**config.mk**
```make
export PLATFORM = asap7
export DESIGN_NAME = seq_divider
export DESIGN_NICKNAME = d
export VERILOG_FILES = /design/src/rtl/arith_pkg.sv /design/src/rtl/div_step.sv /design/src/rtl/seq_divider.sv
export SDC_FILE = /design/constraint.sdc
export NUM_CORES = 1
export LEC_CHECK = 0
export BUFFER_PORTS_ARGS = -buffer_cell BUFx4_ASAP7_75t_R
export CORE_MARGIN = 2.5
export CORE_UTILIZATION = 40
export CORNER = BC
export CTS_CLUSTER_SIZE = 40
export DETAILED_ROUTE_END_ITERATION = 16
export HOLD_SLACK_MARGIN = 2.0
export PLACE_DENSITY_LB_ADDON = 0.05
export SETUP_SLACK_MARGIN = 5.0
export SLEW_MARGIN = 20
export SYNTH_ARGS = -nofsm -noshare
export SYNTH_HDL_FRONTEND = slang
export SYNTH_SLANG_ARGS = --single-unit
```
**constraint.sdc**
```tcl
# times in ps, capacitances in fF
create_clock -name clk -period 700 [get_ports clk]
set_input_delay 105 -clock clk [delete_from_list [all_inputs] [get_ports clk]]
set_output_delay 105 -clock clk [all_outputs]
set_load 0.5 [all_outputs]
```
**src/rtl/arith_pkg.sv**
```systemverilog
// Shared arithmetic helpers: FSM state encoding, a width helper and the
// magnitude/sign functions used by the divider and the multiplier wrappers.
package arith_pkg;

  typedef enum logic [1:0] {
    ST_IDLE = 2'd0,
    ST_CALC = 2'd1,
    ST_FIX  = 2'd2
  } state_t;

  // Widest operand the magnitude helpers handle; callers zero-extend into
  // this width and truncate the result back to their own width.
  localparam int MAG_W = 64;

  // Bits needed to hold the values 0 .. n-1 (never less than 1).
  function automatic int clog2(input int n);
    int r = 0;
    for (int v = n - 1; v > 0; v = v >> 1) r++;
    return (r < 1) ? 1 : r;
  endfunction

  // Two's-complement negate when neg is set. The low bits of the result are
  // correct for any narrower operand, whatever its extension.
  function automatic logic [MAG_W-1:0] apply_sign(input logic [MAG_W-1:0] mag,
                                                  input logic             neg);
    return neg ? (~mag + 64'd1) : mag;
  endfunction

  // Magnitude of a two's-complement value whose sign bit is passed in.
  // The most negative value maps onto its own bit pattern, which read as
  // unsigned is exactly its magnitude.
  function automatic logic [MAG_W-1:0] abs_val(input logic [MAG_W-1:0] val,
                                               input logic             neg);
    return apply_sign(val, neg);
  endfunction

endpackage

```
**src/rtl/div_step.sv**
```systemverilog
// One restoring-division step: shift the next dividend bit into the partial
// remainder, then subtract the divisor magnitude if it fits.
module div_step #(
  parameter int W = 8
) (
  input  logic [W-1:0] rem_in,
  input  logic         dividend_bit,
  input  logic [W-1:0] dvsr,
  output logic [W-1:0] rem_out,
  output logic         quo_bit
);

  logic [W:0] shifted;

  // The shifted remainder is below 2*|divisor|, so after a successful
  // subtraction the result fits W bits and plain low-bit arithmetic is exact.
  always_comb begin
    shifted = {rem_in, dividend_bit};
    quo_bit = (shifted >= {1'b0, dvsr});
    rem_out = quo_bit ? (shifted[W-1:0] - dvsr) : shifted[W-1:0];
  end

endmodule

```
**src/rtl/seq_divider.sv**
```systemverilog
// Multi-cycle signed restoring divider: 2W-bit dividend by W-bit divisor,
// truncating toward zero, with a start/busy/done handshake.
//
// Handshake: start is sampled only while idle (busy=0); the accepting edge
// captures dividend and divisor, after which they may change freely. done
// pulses for exactly one cycle, the first idle cycle, and a start in that
// same cycle is accepted. Results and flags hold until the next completion.
module seq_divider
  import arith_pkg::*;
#(
  parameter int IN_WIDTH = 8
) (
  input  logic                  clk,
  input  logic                  rst,
  input  logic                  start,
  input  logic [2*IN_WIDTH-1:0] dividend,
  input  logic [IN_WIDTH-1:0]   divisor,
  output logic [2*IN_WIDTH-1:0] quotient,
  output logic [IN_WIDTH-1:0]   remainder,
  output logic                  busy,
  output logic                  done,
  output logic                  div_by_zero,
  output logic                  overflow
);

  localparam int W  = IN_WIDTH;
  localparam int DW = 2 * IN_WIDTH;
  localparam int CW = clog2(DW);

  state_t          state;
  state_t          state_next;
  logic [CW-1:0]   cnt;
  logic [DW-1:0]   quo_r;      // dividend magnitude shifting out, quotient shifting in
  logic [W-1:0]    rem_r;      // partial remainder magnitude
  logic [W-1:0]    dvsr_r;     // divisor magnitude
  logic            neg_q;
  logic            neg_r;
  logic            dvsr_zero;

  logic [W-1:0]    step_rem;
  logic            step_bit;
  logic [DW-1:0]   fix_q;
  logic [W-1:0]    fix_r;

  div_step #(.W(W)) u_step (
    .rem_in       (rem_r),
    .dividend_bit (quo_r[DW-1]),
    .dvsr         (dvsr_r),
    .rem_out      (step_rem),
    .quo_bit      (step_bit)
  );

  assign busy = (state != ST_IDLE);

  // State register; reset always wins over a same-cycle start.
  always_ff @(posedge clk) begin
    if (rst) state <= ST_IDLE;
    else     state <= state_next;
  end

  // Next state: one accepted start runs 2W CALC steps, then a single FIX cycle.
  always_comb begin
    state_next = state;
    unique case (state)
      ST_IDLE: if (start)     state_next = ST_CALC;
      ST_CALC: if (cnt == '0) state_next = ST_FIX;
      ST_FIX:                 state_next = ST_IDLE;
      default:                state_next = ST_IDLE;
    endcase
  end

  // Operand capture on the accepting edge, then one restoring step per CALC cycle.
  always_ff @(posedge clk) begin
    if (rst) begin
      cnt       <= '0;
      quo_r     <= '0;
      rem_r     <= '0;
      dvsr_r    <= '0;
      neg_q     <= 1'b0;
      neg_r     <= 1'b0;
      dvsr_zero <= 1'b0;
    end else begin
      unique case (state)
        ST_IDLE: begin
          if (start) begin
            quo_r     <= DW'(abs_val(64'(dividend), dividend[DW-1]));
            dvsr_r    <= W'(abs_val(64'(divisor), divisor[W-1]));
            neg_q     <= dividend[DW-1] ^ divisor[W-1];
            neg_r     <= dividend[DW-1];
            dvsr_zero <= (divisor == '0);
            rem_r     <= '0;
            cnt       <= CW'(DW - 1);
          end
        end
        ST_CALC: begin
          rem_r <= step_rem;
          quo_r <= {quo_r[DW-2:0], step_bit};
          cnt   <= cnt - 1'b1;
        end
        default: begin
        end
      endcase
    end
  end

  // Signed results from the magnitudes: quotient takes the XOR of the operand
  // signs, remainder takes the dividend sign (truncation toward zero).
  always_comb begin
    fix_q = DW'(apply_sign(64'(quo_r), neg_q));
    fix_r = W'(apply_sign(64'(rem_r), neg_r));
  end

  // Result and flag registers, loaded only in FIX so they hold between completions.
  always_ff @(posedge clk) begin
    if (rst) begin
      quotient    <= '0;
      remainder   <= '0;
      done        <= 1'b0;
      div_by_zero <= 1'b0;
      overflow    <= 1'b0;
    end else begin
      done <= 1'b0;
      if (state == ST_FIX) begin
        done <= 1'b1;
        if (dvsr_zero) begin
          quotient    <= '0;
          remainder   <= '0;
          div_by_zero <= 1'b1;
          overflow    <= 1'b0;
        end else begin
          quotient    <= fix_q;
          remainder   <= fix_r;
          div_by_zero <= 1'b0;
          // A positive quotient with the top magnitude bit set cannot be
          // represented; only -2^(2W-1) / -1 reaches this, and the result wraps.
          overflow    <= ~neg_q & quo_r[DW-1];
        end
      end
    end
  end

endmodule

```
**asap7_excerpts/config.mk**
```make
# From asap7/config.mk (excerpt)
# A value set with ?= is a default, which the design's own settings replace.
export DONT_USE_CELLS          = *x1p*_ASAP7* *xp*_ASAP7*
export DONT_USE_CELLS          += SDF* ICG*
export MIN_ROUTING_LAYER       ?= M2
export MIN_CLK_ROUTING_LAYER   ?= M4
export MAX_ROUTING_LAYER       ?= M7
```
**asap7_excerpts/tech.lef**
```lef
# From asap7/lef/asap7_tech_1x_201209.lef (excerpt)
LAYER M2
  TYPE ROUTING ;
  DIRECTION HORIZONTAL ;
  WIDTH 0.018 ;
  PITCH 0.045 0.036 ;
END M2
LAYER M3
  TYPE ROUTING ;
  DIRECTION VERTICAL ;
  PITCH 0.036 ;
  WIDTH 0.018 ;
END M3
LAYER M4
  TYPE ROUTING ;
  DIRECTION HORIZONTAL ;
  PITCH 0.048 ;
  WIDTH 0.024 ;
END M4
LAYER M5
  TYPE ROUTING ;
  DIRECTION VERTICAL ;
  PITCH 0.048 ;
  WIDTH 0.024 ;
END M5
LAYER M6
  TYPE ROUTING ;
  DIRECTION HORIZONTAL ;
  PITCH 0.064 ;
  WIDTH 0.032 ;
END M6
LAYER M7
  TYPE ROUTING ;
  DIRECTION VERTICAL ;
  PITCH 0.064 ;
  WIDTH 0.032 ;
  TYPE ROUTING ;
  DIRECTION VERTICAL ;
END M7
# From asap7/lef/asap7sc7p5t_28_R_1x_220121a.lef (excerpt)
SITE asap7sc7p5t
  CLASS CORE ;
  SIZE 0.054 BY 0.270 ;
END asap7sc7p5t
```
**asap7_excerpts/setRC.tcl**
```tcl
# From asap7/setRC.tcl (excerpt)
# Resistance in kohm and capacitance in fF, per um of wire. Final timing uses extracted values instead.
set_layer_rc -layer M2 -resistance 4.62311E-02 -capacitance 1.84542E-01
set_layer_rc -layer M3 -resistance 3.63251E-02 -capacitance 1.53955E-01
set_layer_rc -layer M4 -resistance 2.03083E-02 -capacitance 1.89434E-01
set_layer_rc -layer M5 -resistance 1.93005E-02 -capacitance 1.71593E-01
set_layer_rc -layer M6 -resistance 1.18619E-02 -capacitance 1.76146E-01
set_layer_rc -layer M7 -resistance 1.25311E-02 -capacitance 1.47030E-01
set_wire_rc -signal -resistance 3.23151E-02 -capacitance 1.73323E-01
set_wire_rc -clock -resistance 5.13971E-02 -capacitance 1.44549E-01
```
**asap7_excerpts/cells.lib**
```liberty
/* Excerpt of the cell library that the flow read, with its values unchanged. It holds, for a
   selection of cell families, the type with the most instances after synthesis (run 1). Some cells
   of the worst setup path after synthesis (run 1) are included. Delay tables are given for some
   arcs of that path, cut to the rows and columns near its slews and loads. Where several tables fit
   an arc's edges, the slowest sets its delay; tables that set no delay on this path are left out.
   All files have the units and conditions of the first. Other cells, attributes and tables are
   omitted. */
/* asap7/lib/NLDM/asap7sc7p5t_INVBUF_RVT_FF_nldm_220122.lib.gz */
library (asap7sc7p5t_INVBUF_RVT_FF_nldm_211120) {
  delay_model : table_lookup;
  capacitive_load_unit (1,ff);
  leakage_power_unit : "1pW";
  time_unit : "1ps";
  voltage_unit : "1V";
  input_threshold_pct_fall : 50;
  input_threshold_pct_rise : 50;
  nom_temperature : 0;
  nom_voltage : 0.77;
  output_threshold_pct_fall : 50;
  output_threshold_pct_rise : 50;
  slew_lower_threshold_pct_fall : 10;
  slew_lower_threshold_pct_rise : 10;
  slew_upper_threshold_pct_fall : 90;
  slew_upper_threshold_pct_rise : 90;
  operating_conditions (PVT_0P77V_0C) {
    process : 1;
    temperature : 0;
    voltage : 0.77;
  }
  cell (INVx1_ASAP7_75t_R) {
    area : 0.04374;
    leakage_power () {
      value : 32.6162;
    }
    pin (Y) {
      direction : output;
      function : "!A";
    }
    pin (A) {
      direction : input;
      capacitance : 0.683716;
    }
  }
}
/* asap7/lib/NLDM/asap7sc7p5t_OA_RVT_FF_nldm_211120.lib.gz */
library (asap7sc7p5t_OA_RVT_FF_nldm_211120) {
  lu_table_template (delay_template_7x7_x1) {
    variable_1 : input_net_transition;
    variable_2 : total_output_net_capacitance;
  }
  cell (OA211x2_ASAP7_75t_R) {
    area : 0.11664;
    pin (Y) {
      direction : output;
      function : "(A1 * B * C) + (A2 * B * C)";
      timing () {
        related_pin : "B";
        timing_sense : positive_unate;
        timing_type : combinational;
        when : "(A1 * A2 * C)";
        cell_fall (delay_template_7x7_x1) {
          index_1 ("5, 10");
          index_2 ("1.44, 2.88");
          values ( \
            "25.5709, 28.4498", \
            "27.1545, 30.0301" \
          );
        }
      }
    }
    pin (A1) {
      direction : input;
      capacitance : 0.541166;
    }
    pin (A2) {
      direction : input;
      capacitance : 0.570419;
    }
    pin (B) {
      direction : input;
      capacitance : 0.437017;
    }
    pin (C) {
      direction : input;
      capacitance : 0.447261;
    }
  }
}
/* asap7/lib/NLDM/asap7sc7p5t_SIMPLE_RVT_FF_nldm_211120.lib.gz */
library (asap7sc7p5t_SIMPLE_RVT_FF_nldm_250407) {
  lu_table_template (delay_template_7x7) {
    variable_1 : input_net_transition;
    variable_2 : total_output_net_capacitance;
  }
  cell (AND2x2_ASAP7_75t_R) {
    area : 0.08748;
    pin (Y) {
      direction : output;
      function : "(A * B)";
      timing () {
        related_pin : "B";
        timing_sense : positive_unate;
        timing_type : combinational;
        cell_fall (delay_template_7x7) {
          index_1 ("10, 20, 40");
          index_2 ("1.44, 2.88");
          values ( \
            "15.5715, 17.8149", \
            "18.7696, 20.9977", \
            "23.5796, 25.9486" \
          );
        }
      }
    }
    pin (A) {
      direction : input;
      capacitance : 0.565527;
    }
    pin (B) {
      direction : input;
      capacitance : 0.577011;
    }
  }
  cell (NOR2x2_ASAP7_75t_R) {
    area : 0.1458;
    pin (Y) {
      direction : output;
      function : "(!A * !B)";
      timing () {
        related_pin : "B";
        timing_sense : negative_unate;
        timing_type : combinational;
        cell_rise (delay_template_7x7) {
          index_1 ("10, 20, 40");
          index_2 ("1.44, 2.88");
          values ( \
            "7.48035, 9.57951", \
            "9.25752, 12.0381", \
            "11.6423, 15.2468" \
          );
        }
      }
    }
    pin (A) {
      direction : input;
      capacitance : 2.10831;
    }
    pin (B) {
      direction : input;
      capacitance : 2.22658;
    }
  }
  cell (OR5x1_ASAP7_75t_R) {
    area : 0.11664;
    pin (Y) {
      direction : output;
      function : "(A) + (B) + (C) + (D) + (E)";
      timing () {
        related_pin : "E";
        timing_sense : positive_unate;
        timing_type : combinational;
        cell_fall (delay_template_7x7) {
          index_1 ("5, 10, 20, 40, 80");
          index_2 ("0.72, 1.44, 2.88, 5.76, 11.52");
          values ( \
            "31.5083, 34.6834, 39.835, 48.3359, 63.0679", \
            "32.3439, 35.5111, 40.6736, 49.1681, 63.9006", \
            "33.7983, 36.968, 42.1233, 50.6051, 65.3382", \
            "36.176, 39.3605, 44.5211, 53.0345, 67.7755", \
            "39.1863, 42.4702, 47.7857, 56.4203, 71.3412" \
          );
        }
      }
    }
    pin (A) {
      direction : input;
      capacitance : 0.56734;
    }
    pin (B) {
      direction : input;
      capacitance : 0.522478;
    }
    pin (C) {
      direction : input;
      capacitance : 0.520474;
    }
    pin (D) {
      direction : input;
      capacitance : 0.52088;
    }
    pin (E) {
      direction : input;
      capacitance : 0.561649;
    }
  }
  cell (XNOR2x1_ASAP7_75t_R) {
    area : 0.17496;
    pin (Y) {
      direction : output;
      function : "(A * B) + (!A * !B)";
      timing () {
        related_pin : "B";
        timing_sense : positive_unate;
        timing_type : combinational;
        when : "A";
        cell_fall (delay_template_7x7) {
          index_1 ("5, 10");
          index_2 ("0.72, 1.44, 2.88");
          values ( \
            "12.7984, 14.541, 17.7088", \
            "14.4769, 16.2106, 19.374" \
          );
        }
      }
    }
    pin (A) {
      direction : input;
      capacitance : 1.68122;
    }
    pin (B) {
      direction : input;
      capacitance : 1.69924;
    }
  }
  cell (XNOR2x2_ASAP7_75t_R) {
    area : 0.16038;
    cell_leakage_power : 154.365;
    leakage_power () {
      value : 154.365;
    }
    pin (Y) {
      direction : output;
      function : "(A * B) + (!A * !B)";
    }
    pin (A) {
      direction : input;
      capacitance : 1.08224;
    }
    pin (B) {
      direction : input;
      capacitance : 1.01434;
    }
  }
}
/* asap7/lib/NLDM/asap7sc7p5t_SEQ_RVT_FF_nldm_220123.lib */
library (asap7sc7p5t_SEQ_RVT_FF_nldm_220123) {
  cell (DFFHQNx1_ASAP7_75t_R) {
    area : 0.2916;
    leakage_power () {
      value : 150.698;
    }
    pin (QN) {
      direction : output;
      function : "IQN";
    }
    pin (CLK) {
      direction : input;
      capacitance : 0.52201;
    }
    pin (D) {
      direction : input;
      capacitance : 0.62135;
    }
    ff (IQN,IQNN) {
      clocked_on : "CLK";
      next_state : "!D";
    }
  }
}
```
-- Cells and area after synthesis (run 1), for the excerpt's cell types
- cells by type (library cell ; count ; area of all instances (um^2)):
    DFFHQNx1 ; 68 ; 19.829
    INVx1 ; 61 ; 2.668
    XNOR2x2 ; 43 ; 6.896
    OA211x2 ; 28 ; 3.266
    AND2x2 ; 22 ; 1.925
    OR5x1 ; 5 ; 0.583
    XNOR2x1 ; 3 ; 0.525
    NOR2x2 ; 1 ; 0.146
    types not in the excerpt (33) ; 264 ; 28.723
    total ; 495 ; 64.560

-- Worst setup path after synthesis (run 1), arc by arc
Ideal clock, no wire load.
- path kind: input -> register
- arrival at the input port: 105.0 ps
- arc by arc (library cell ; arc ; transitions ; input transition (ps) ; load (fF) ; cell delay (ps) ; arrival at the output (ps)):
    OR5x1 ; E -> Y ; fall -> fall ; 0.0 ; 2.43 ; 37.4 ; 142.4
    OR5x1 ; E -> Y ; fall -> fall ; 20.3 ; 2.94 ; 42.3 ; 184.7
    OR5x1 ; E -> Y ; fall -> fall ; 22.9 ; 1.15 ; 36.0 ; 220.7
    AND2x2 ; B -> Y ; fall -> fall ; 13.7 ; 1.70 ; 17.2 ; 237.9
    XNOR2x1 ; B -> Y ; fall -> fall ; 7.9 ; 0.43 ; 13.1 ; 251.0
    OA211x2 ; B -> Y ; fall -> fall ; 7.5 ; 2.22 ; 27.9 ; 278.9
    NOR2x2 ; B -> Y ; fall -> rise ; 13.2 ; 0.62 ; 6.7 ; 285.7
- arrival time: 285.7 ps
- required time: 684.8 ps
- path slack: 399.1 ps

==> flow_metrics.env, run 1 <==
export IMPL_status="finished clean"
export IMPL_rr_startpoint="rem_r[0]"
export IMPL_netlist_area_leader_share_pct=30.7
export IMPL_synth_commonest_cells="68 x DFFHQNx1, 61 x INVx1, 43 x XNOR2x2"
export IMPL_p_leak_nw=46.7
export IMPL_postRouteAntennaNets=0
export IMPL_yosysUniqueCellTypes=41
export IMPL_netlist_area_um2=64.6
export IMPL_seq_area_frac_synth_pct=30.7
export IMPL_setup_ws_ps=382
export IMPL_port_buffers=54
export IMPL_gp_congestion=0.541
export IMPL_cp_arrival_ps=362
export IMPL_fin_nets=555
export IMPL_synth_most_common_cell="DFFHQNx1"
export IMPL_yosysWarnings=1
export IMPL_core_um2=157
export IMPL_dieArea_um2=313
export IMPL_min_from="quo_r[8]"
export IMPL_first_iter_violations=139
export IMPL_stdcell_area_um2=71.5
export IMPL_hold_end="quo_r[8]"
export IMPL_period_share_pct=45.4
export IMPL_root_buffer="BUFx4"
export IMPL_slowest_stage="NAND2x1"
export IMPL_cts_setup_buffers=0
export IMPL_die_x_um=17.7
export IMPL_path_clk_slew_ps=16
export IMPL_num_rows=46
export IMPL_slew_headroom_pct=40.5
export IMPL_antenna_cells=0
export IMPL_grt_pass1_wl_mm=2.12
export IMPL_hold_viol=0
export IMPL_io_pins=55
export IMPL_wl_per_cell_um=2.19
export IMPL_skew_ps=2.78
export IMPL_dpl_hpwl_mm=1.07
export IMPL_rsz0062_at_grt="no"
export IMPL_numCtsBuffers=9
export IMPL_cpPeakStageDelay_ps=97
export IMPL_wl_mm=1.37
export IMPL_first_global_vias=3849
export IMPL_vias=4408
export IMPL_cts_repair_resized=0
export IMPL_crit_path_cell_trace="BUFx4 > INVx1 > NAND2x1 > OA211x2 > NOR2x2"
export IMPL_min_path_cells=1
export IMPL_grt_max_degree=43
export IMPL_busiest_layer="M2"
export IMPL_avgSynthCellArea_um2=0.130
export IMPL_ir_worst_vdd_mv=1.16
export IMPL_remaining_drc_errors=0
export IMPL_yosysTopAreaCell="DFFHQNx1"
export IMPL_clk_latency_ps=47
export IMPL_cp_start_kind="input pin"
export IMPL_track_usage_pct=5.18
export IMPL_die_h_um=17.7
export IMPL_synth_seq_cells=68
export IMPL_total_power_w=0.000429
export IMPL_max_cap_viol_count=0
export IMPL_ys_flop_type="DFFHQNx1"
export IMPL_m3_usage_pct=7.93
export IMPL_max_slew_worst_pin_slew_ps=190
export IMPL_setup_tns_ps=0
export IMPL_setup_viol=0
export IMPL_powerDensity_nw_per_um2=6000
export IMPL_r2r_cells=7
export IMPL_async_reset_ff_share_pct=0
export IMPL_worst_path_buf_inv=2
export IMPL_area_delta_synth_final_pct=10.7
export IMPL_worstPathMaxFanout=42
export IMPL_syn_num_nets=523
export IMPL_crit_path_end_kind="flip-flop"
export IMPL_syn_instance_count=495
export IMPL_ctsHoldBuffers=0
export IMPL_rr_endpoint="rem_r[5]"
export IMPL_cts_max_path_buffers=2
export IMPL_m2_usage_pct=13.8
export IMPL_path_delay_family="buffers and inverters"
export IMPL_cts_tree="done"
export IMPL_cts_sinks=68
export IMPL_h_tree_depth=3
export IMPL_dpl_cell_area_um2=70.1
export IMPL_initial_utilization_pct=41.1
export IMPL_grt_overflow=0
export IMPL_synth_area_top_cells="DFFHQNx1 31%, XNOR2x2 11%, OA211x2 5.1%, AO21x1 4.2%, INVx1 4.1%"
export IMPL_fillers=823
export IMPL_max_freq_mhz=3150
export IMPL_globalRoutem4Util_pct=2.19
export IMPL_layout_drive_gt1_share_pct=42.0
export IMPL_r2r_slack_ps=432
export IMPL_firstDrtPassIters=4
export IMPL_min_period_ps=318
export IMPL_preCtsSetupSlack_ps=322
export IMPL_holdCritPathClass="flip-flop to flip-flop"
export IMPL_viasPerCell=7.08
export IMPL_slew_viol_final=0
export IMPL_required_ps=744
export IMPL_worstSetupPathType="input pin to flip-flop"
## layout make-up
class / instances / area, um^2 / area share [%]
clock inverter: 2 / 0.146 / 0.204
sequential: 68 / 19.8 / 27.7
tap: 92 / 2.68 / 3.75
multi-input combinational: 332 / 39.4 / 55.1
inverter: 62 / 2.73 / 3.81
clock buffer: 13 / 1.21 / 1.69
timing repair buffer: 54 / 5.51 / 7.71
## placed cells by master, fill, tap and decap left out, types with 12 or more instances in the layout
| cell | n |
|---|---|
| OA21x2 | 25 |
| XNOR2x2 | 43 |
| INVx1 | 61 |
| AO32x1 | 15 |
| DFFHQNx1 | 68 |
| OR3x1 | 12 |
| NOR2x1 | 19 |
| BUFx4 | 63 |
| NAND2x1 | 22 |
| OA211x2 | 28 |
| AND2x2 | 22 |
| AO21x1 | 31 |
| AND3x1 | 19 |
## worst max path at each step
stage	cells past startpoint	slack (ps)	start	endpoint
2_1_floorplan	7	399	dividend[4]	quo_r[13]
3_3_place_gp	5	324	rst	quo_r[13]
3_5_place_dp	5	322	rst	quo_r[13]
4_1_cts	5	377	rst	quo_r[13]
5_1_grt	5	370	rst	quo_r[13]
6_report	5	382	rst	quo_r[13]
## where the power goes
group / switching [W] / internal [W]
logic: 0.0000716 / 0.0000879
registers: 0.0000175 / 0.000162
clock network: 0.0000506 / 0.0000393
## layer usage
metal	wire [um]	part of all wire (%)
M2	666	49
M3	547	40
M4	116	8.5
M5	36	2.6
M6	0	0
M7	0	0
## per-stage QoR
| stage | instances | hold slack (ps) | utilization [%] |
|---|---|---|---|
| after floorplan | 495 | 36.6 | - |
| after global placement | 608 | 38.2 | 44.7 |
| after detailed placement | 608 | 38.4 | 44.7 |
| after CTS | 623 | 38.7 | 45.6 |
| after global routing | 623 | 40.0 | 45.6 |
| final | 623 | 39.1 | 45.6 |
## worst reg2reg max path, stage delays in order (launching register included)
cell and delay (ps):
DFFHQNx1 65, INVx1 32, AOI22x1 18, AND4x1 28, AOI21x1 27, NAND3x1 47, AO31x2 25, AO32x1 18
## logic make-up (layout without fill, tap and decap cells)
| group | count (synthesis) | in the layout | synth area share, % |
|---|---|---|---|
| adder cells (fa/ha/maj) | 5 | 5 | 1.13 |
| buffers and inverters | 95 | 131 | 8.29 |
| AO/OA/AOI/OAI | 157 | 157 | 30.0 |
| AND/OR/NAND/NOR | 117 | 117 | 16.7 |
| XOR/XNOR | 53 | 53 | 13.2 |
| flip-flops | 68 | 68 | 30.7 |
## flip-flops by register name, summed over array words and instances (netlist names)
name	count
rem_r	8
dvsr_zero	1
div_by_zero	1
neg_r	1
neg_q	1
remainder	8
dvsr_r	8
quo_r	16
state	2
cnt	4
done	1
quotient	16
overflow	1
Power figures use the tool's default switching activity.
==> inputs of run 2 (changes only) <==
==> constraint.sdc (replaced) <==
# times in ps, capacitances in fF
create_clock -name clk -period 310 [get_ports clk]
set_input_delay 46.5 -clock clk [delete_from_list [all_inputs] [get_ports clk]]
set_output_delay 46.5 -clock clk [all_outputs]
set_load 0.5 [all_outputs]
==> flow_metrics.env, run 2 (same netlist as run 1, synthesis figures left out) <==
export IMPL_status="finished clean"
export IMPL_mostFrequentLayoutCell="DFFHQNx1"
export IMPL_cp_depth=10
export IMPL_fin_nets=559
export IMPL_skew_ps=2.95
export IMPL_required_ps=349
export IMPL_grt_pass1_wl_mm=2.12
export IMPL_p_leak_nw=47.4
export IMPL_h_tree_depth=3
export IMPL_viasPerCell=7.01
export IMPL_wl_per_cell_um=2.18
export IMPL_r2r_cells=10
export IMPL_min_period_ps=258
export IMPL_antenna_cells=0
export IMPL_r2r_slack_ps=52
export IMPL_cts_sinks=68
export IMPL_grt_max_degree=42
export IMPL_ir_worst_vdd_mv=2.63
export IMPL_first_iter_violations=146
export IMPL_vias=4398
export IMPL_holdWs_ps=20.2
export IMPL_min_path_cells=3
export IMPL_port_buffers=54
export IMPL_io_pins=55
export IMPL_area_delta_synth_final_pct=11.6
export IMPL_wl_mm=1.37
export IMPL_cts_setup_buffers=0
export IMPL_die_h_um=17.7
export IMPL_grt_overflow=0
export IMPL_cts_tree="done"
export IMPL_wl_m2_um=669
export IMPL_path_clk_slew_ps=16
export IMPL_slowest_stage="DFFHQNx1"
export IMPL_setup_tns_ps=0
export IMPL_cts_max_path_buffers=2
export IMPL_root_buffer="BUFx4"
export IMPL_max_slew_worst_pin_slew_ps=122
export IMPL_rsz0062_at_grt="no"
export IMPL_worstSetupPathType="flip-flop to flip-flop"
export IMPL_ctsHoldBuffers=0
export IMPL_mostFrequentLayoutCells="68 x DFFHQNx1, 63 x BUFx4, 61 x INVx1"
export IMPL_min_from="dividend[14]"
export IMPL_remaining_drc_errors=0
export IMPL_crit_path_cell_trace="INVx1 > AND2x2 > FAx1 > INVx1 > MAJx2 > AO221x1 > AND2x2 > XNOR2x2 > AO211x2 > AO32x1"
export IMPL_die_x_um=17.7
export IMPL_slew_viol_final=0
export IMPL_total_power_w=0.000996
export IMPL_gp_congestion=0.545
export IMPL_period_share_pct=83.2
export IMPL_postLayoutCoreUtil_pct=45.9
export IMPL_wl_m4_um=115
export IMPL_powerDensity_nw_per_um2=13800
export IMPL_slew_headroom_pct=61.8
export IMPL_dpl_hpwl_mm=1.07
export IMPL_numCtsBuffers=9
export IMPL_holdCritPathClass="input pin to flip-flop"
export IMPL_preCtsSetupSlack_ps=42.0
export IMPL_layout_drive_gt1_share_pct=42.4
export IMPL_postRouteAntennaNets=0
export IMPL_largest_registers="quo_r x16, quotient x16"
export IMPL_first_global_vias=3994
export IMPL_firstDrtPassIters=4
export IMPL_cp_arrival_ps=297
export IMPL_clk_latency_ps=46
export IMPL_cpPeakStageDelay_ps=47
export IMPL_hold_viol=0
export IMPL_path_delay_family="compound AO/OA/AOI/OAI gates"
export IMPL_core_um2=157
export IMPL_rr_endpoint="rem_r[6]"
export IMPL_rr_startpoint="dvsr_r[0]"
export IMPL_max_freq_mhz=3880
export IMPL_crit_path_end_kind="flip-flop"
export IMPL_cts_repair_resized=0
export IMPL_dieArea_um2=313
export IMPL_worstPathMaxFanout=5
export IMPL_wl_m3_um=543
export IMPL_hold_end="quo_r[14]"
export IMPL_num_rows=46
export IMPL_max_cap_viol_count=0
export IMPL_worst_path_buf_inv=2
export IMPL_initial_utilization_pct=41.1
export IMPL_cp_start_kind="flip-flop"
export IMPL_track_usage_pct=5.19
export IMPL_setup_viol=0
export IMPL_setup_ws_ps=52.1
## run 2: how the worst max path moves through the flow
stage,endpoint,slack [ps],from
6_report,rem_r[6],52,dvsr_r[0]
5_1_grt,rem_r[6],45,dvsr_r[0]
4_1_cts,rem_r[6],55,dvsr_r[0]
3_5_place_dp,quo_r[13],42,dividend[3]
3_3_place_gp,quo_r[13],44,dividend[3]
2_1_floorplan,rem_r[6],62,dvsr_r[0]
## run 2: final cells by class
cell class	instances	area, um^2
clock buffer	14	1.49
clock inverter	1	0.0729
fill	833	84.9
inverter	62	2.73
multi-input combinational	332	39.4
sequential	68	19.8
tap	92	2.68
timing repair buffer	58	5.86
## run 2: routing by layer
metal	share of wire [%]	GRT usage [%]	vias up
M7	0	0	-
M6	0	0	0
M5	2.9	1.72	0
M4	8.4	2.09	26
M3	40	8.23	153
M2	49	13.5	2413
M1	-	-	1806
## run 2: power by group
group	total (W)	internal [W]	switching, W
sequential	0.000403	0.000365	0.0000374
clock	0.000230	0.000112	0.000117
combinational	0.000364	0.000199	0.000164
total	0.000996	0.000677	0.000319
## run 2: per-stage QoR
stage | std cells | instance area, um^2
global placement | 612 | 70.5
detailed placement | 612 | 70.5
global route | 627 | 72.0
finish | 627 | 72.0
floorplan | 495 | 64.6
CTS | 627 | 72.0
## run 2: worst reg2reg max path, delay by kind of cell (launching register included)
kind,cells,stage delay (ps)
AO/OA/AOI/OAI,3,56
flip-flops,1,47
adder cells (fa/ha/maj),2,46
AND/OR/NAND/NOR,2,41
buffers and inverters,2,40
XOR/XNOR,1,21
==> inputs of run 3 (changes only) <==
==> constraint.sdc (replaced) <==
# times in ps, capacitances in fF
create_clock -name clk -period 250 [get_ports clk]
set_input_delay 37.5 -clock clk [delete_from_list [all_inputs] [get_ports clk]]
set_output_delay 37.5 -clock clk [all_outputs]
set_load 0.5 [all_outputs]
==> flow_metrics.env, run 3 (same netlist as run 1, synthesis figures left out) <==
export IMPL_status="finished clean"
export IMPL_clk_latency_ps=49
export IMPL_cts_tree="done"
export IMPL_root_buffer="BUFx4"
export IMPL_initial_utilization_pct=41.1
export IMPL_vias=4675
export IMPL_setup_ws_ps=15.8
export IMPL_io_pins=55
export IMPL_grt_overflow=0
export IMPL_die_h_um=17.7
export IMPL_rsz0062_at_grt="no"
export IMPL_cts_setup_buffers=0
export IMPL_slew_viol_final=0
export IMPL_holdWs_ps=9.40
export IMPL_core_um2=157
export IMPL_period_share_pct=93.7
export IMPL_p_leak_nw=51.4
export IMPL_multi_input_area_um2=39.4
export IMPL_track_usage_pct=5.47
export IMPL_regArea_um2=19.8
export IMPL_port_buffers=54
export IMPL_required_ps=297
export IMPL_cp_start_kind="flip-flop"
export IMPL_max_slew_worst_pin_slew_ps=115
export IMPL_largest_registers="quo_r x16, quotient x16"
export IMPL_mostFrequentLayoutCell="DFFHQNx1"
export IMPL_powerDensity_nw_per_um2=16800
export IMPL_max_cap_viol_count=0
export IMPL_ir_worst_vdd_mv=3.57
export IMPL_fin_nets=596
export IMPL_postRouteAntennaNets=0
export IMPL_holdCritPathClass="input pin to flip-flop"
export IMPL_preCtsSetupSlack_ps=-3.84
export IMPL_crit_path_cell_trace="INVx1 > AO22x1 > AO32x1 > OA211x2 > OR3x1 > AO31x2 > AO32x1"
export IMPL_first_global_vias=4240
export IMPL_path_delay_family="compound AO/OA/AOI/OAI gates"
export IMPL_wl_per_cell_um=2.16
export IMPL_firstDrtPassIters=6
export IMPL_antenna_cells=0
export IMPL_gp_congestion=0.545
export IMPL_ctsHoldBuffers=0
export IMPL_cp_arrival_ps=282
export IMPL_slew_headroom_pct=64.1
export IMPL_dieArea_um2=313
export IMPL_viasPerCell=7.03
export IMPL_num_rows=46
export IMPL_hold_viol=0
export IMPL_cts_repair_resized=0
export IMPL_cts_max_path_buffers=2
export IMPL_min_period_ps=234
export IMPL_mostFrequentLayoutCells="68 x DFFHQNx1, 63 x BUFx4, 60 x INVx1"
export IMPL_crit_path_end_kind="flip-flop"
export IMPL_setup_tns_ps=0
export IMPL_max_freq_mhz=4270
export IMPL_fillers=808
export IMPL_die_x_um=17.7
export IMPL_total_power_w=0.00127
export IMPL_layout_drive_gt1_share_pct=46.4
export IMPL_worst_path_buf_inv=1
export IMPL_wl_mm=1.44
export IMPL_area_delta_synth_final_pct=16.6
export IMPL_setup_viol=0
export IMPL_skew_ps=4.11
export IMPL_first_iter_violations=165
export IMPL_numCtsBuffers=9
export IMPL_worstPathMaxFanout=7
export IMPL_worstSetupPathType="flip-flop to flip-flop"
export IMPL_h_tree_depth=3
export IMPL_grt_pass1_wl_mm=2.23
export IMPL_slowest_stage="DFFHQNx1"
export IMPL_cts_sinks=68
export IMPL_path_clk_slew_ps=18
export IMPL_grt_max_degree=42
export IMPL_dpl_hpwl_mm=1.13
export IMPL_cpPeakStageDelay_ps=52
export IMPL_path_common_cell="AO32x1"
export IMPL_remaining_drc_errors=0
run 3: cell count changes in the layout (fill, tap and decap cells not counted), sizes merged:
cell | before | now
INV | 63 | 67
BUF | 72 | 106
run 3: metrics by stage:
| stage | utilization, % | cells | cell area [um^2] |
|---|---|---|---|
| final | 48.0 | 665 | 75.3 |
| after global routing | 48.0 | 665 | 75.3 |
| after CTS | 48.0 | 665 | 75.3 |
| after detailed placement | 47.0 | 649 | 73.7 |
| after global placement | 47.0 | 649 | 73.7 |
| after floorplan | - | 495 | 64.6 |
run 3: power by group:
part / switching, W / leakage [nW] / internal, W
registers: 0.0000340 / 11.1 / 0.000452
logic: 0.000225 / 39.1 / 0.000271
clock network: 0.000169 / 1.17 / 0.000118
total: 0.000428 / 51.4 / 0.000840
run 3: tightest hold or removal path, delay by kind of cell:
family	cells	cell delay, ps
AO/OA/AOI/OAI	1	7
XOR/XNOR	1	9
buffers and inverters	1	16
run 3: per-layer routing:
| layer | GRT usage [%] | vias up | share of wire, % | wire length, um |
|---|---|---|---|---|
| M7 | 0 | - | 0 | 0 |
| M6 | 0 | 0 | 0 | 0 |
| M5 | 1.43 | 0 | 2.0 | 29 |
| M4 | 2.42 | 31 | 8.3 | 119 |
| M3 | 9.27 | 200 | 42 | 599 |
| M2 | 13.6 | 2562 | 48 | 687 |
| M1 | - | 1882 | - | - |
run 3: area by class of cell:
class	instances	share of cell area, %
clock buffers	11	1.53
clock inverters	5	0.561
inverters	62	3.64
multi-input cells	332	52.3
flip-flops and latches	68	26.3
well taps	92	3.56
repair buffers	95	12.1
run 3: worst paths after layout:
kind,startpoint,endpoint,slack [ps],cells after the start
setup / recovery,rem_r[4],rem_r[0],16,7
setup reg to reg,rem_r[4],rem_r[0],16,7
hold reg to reg,quo_r[8],quo_r[8],38,1
hold / removal,dividend[14],quo_r[14],9,3
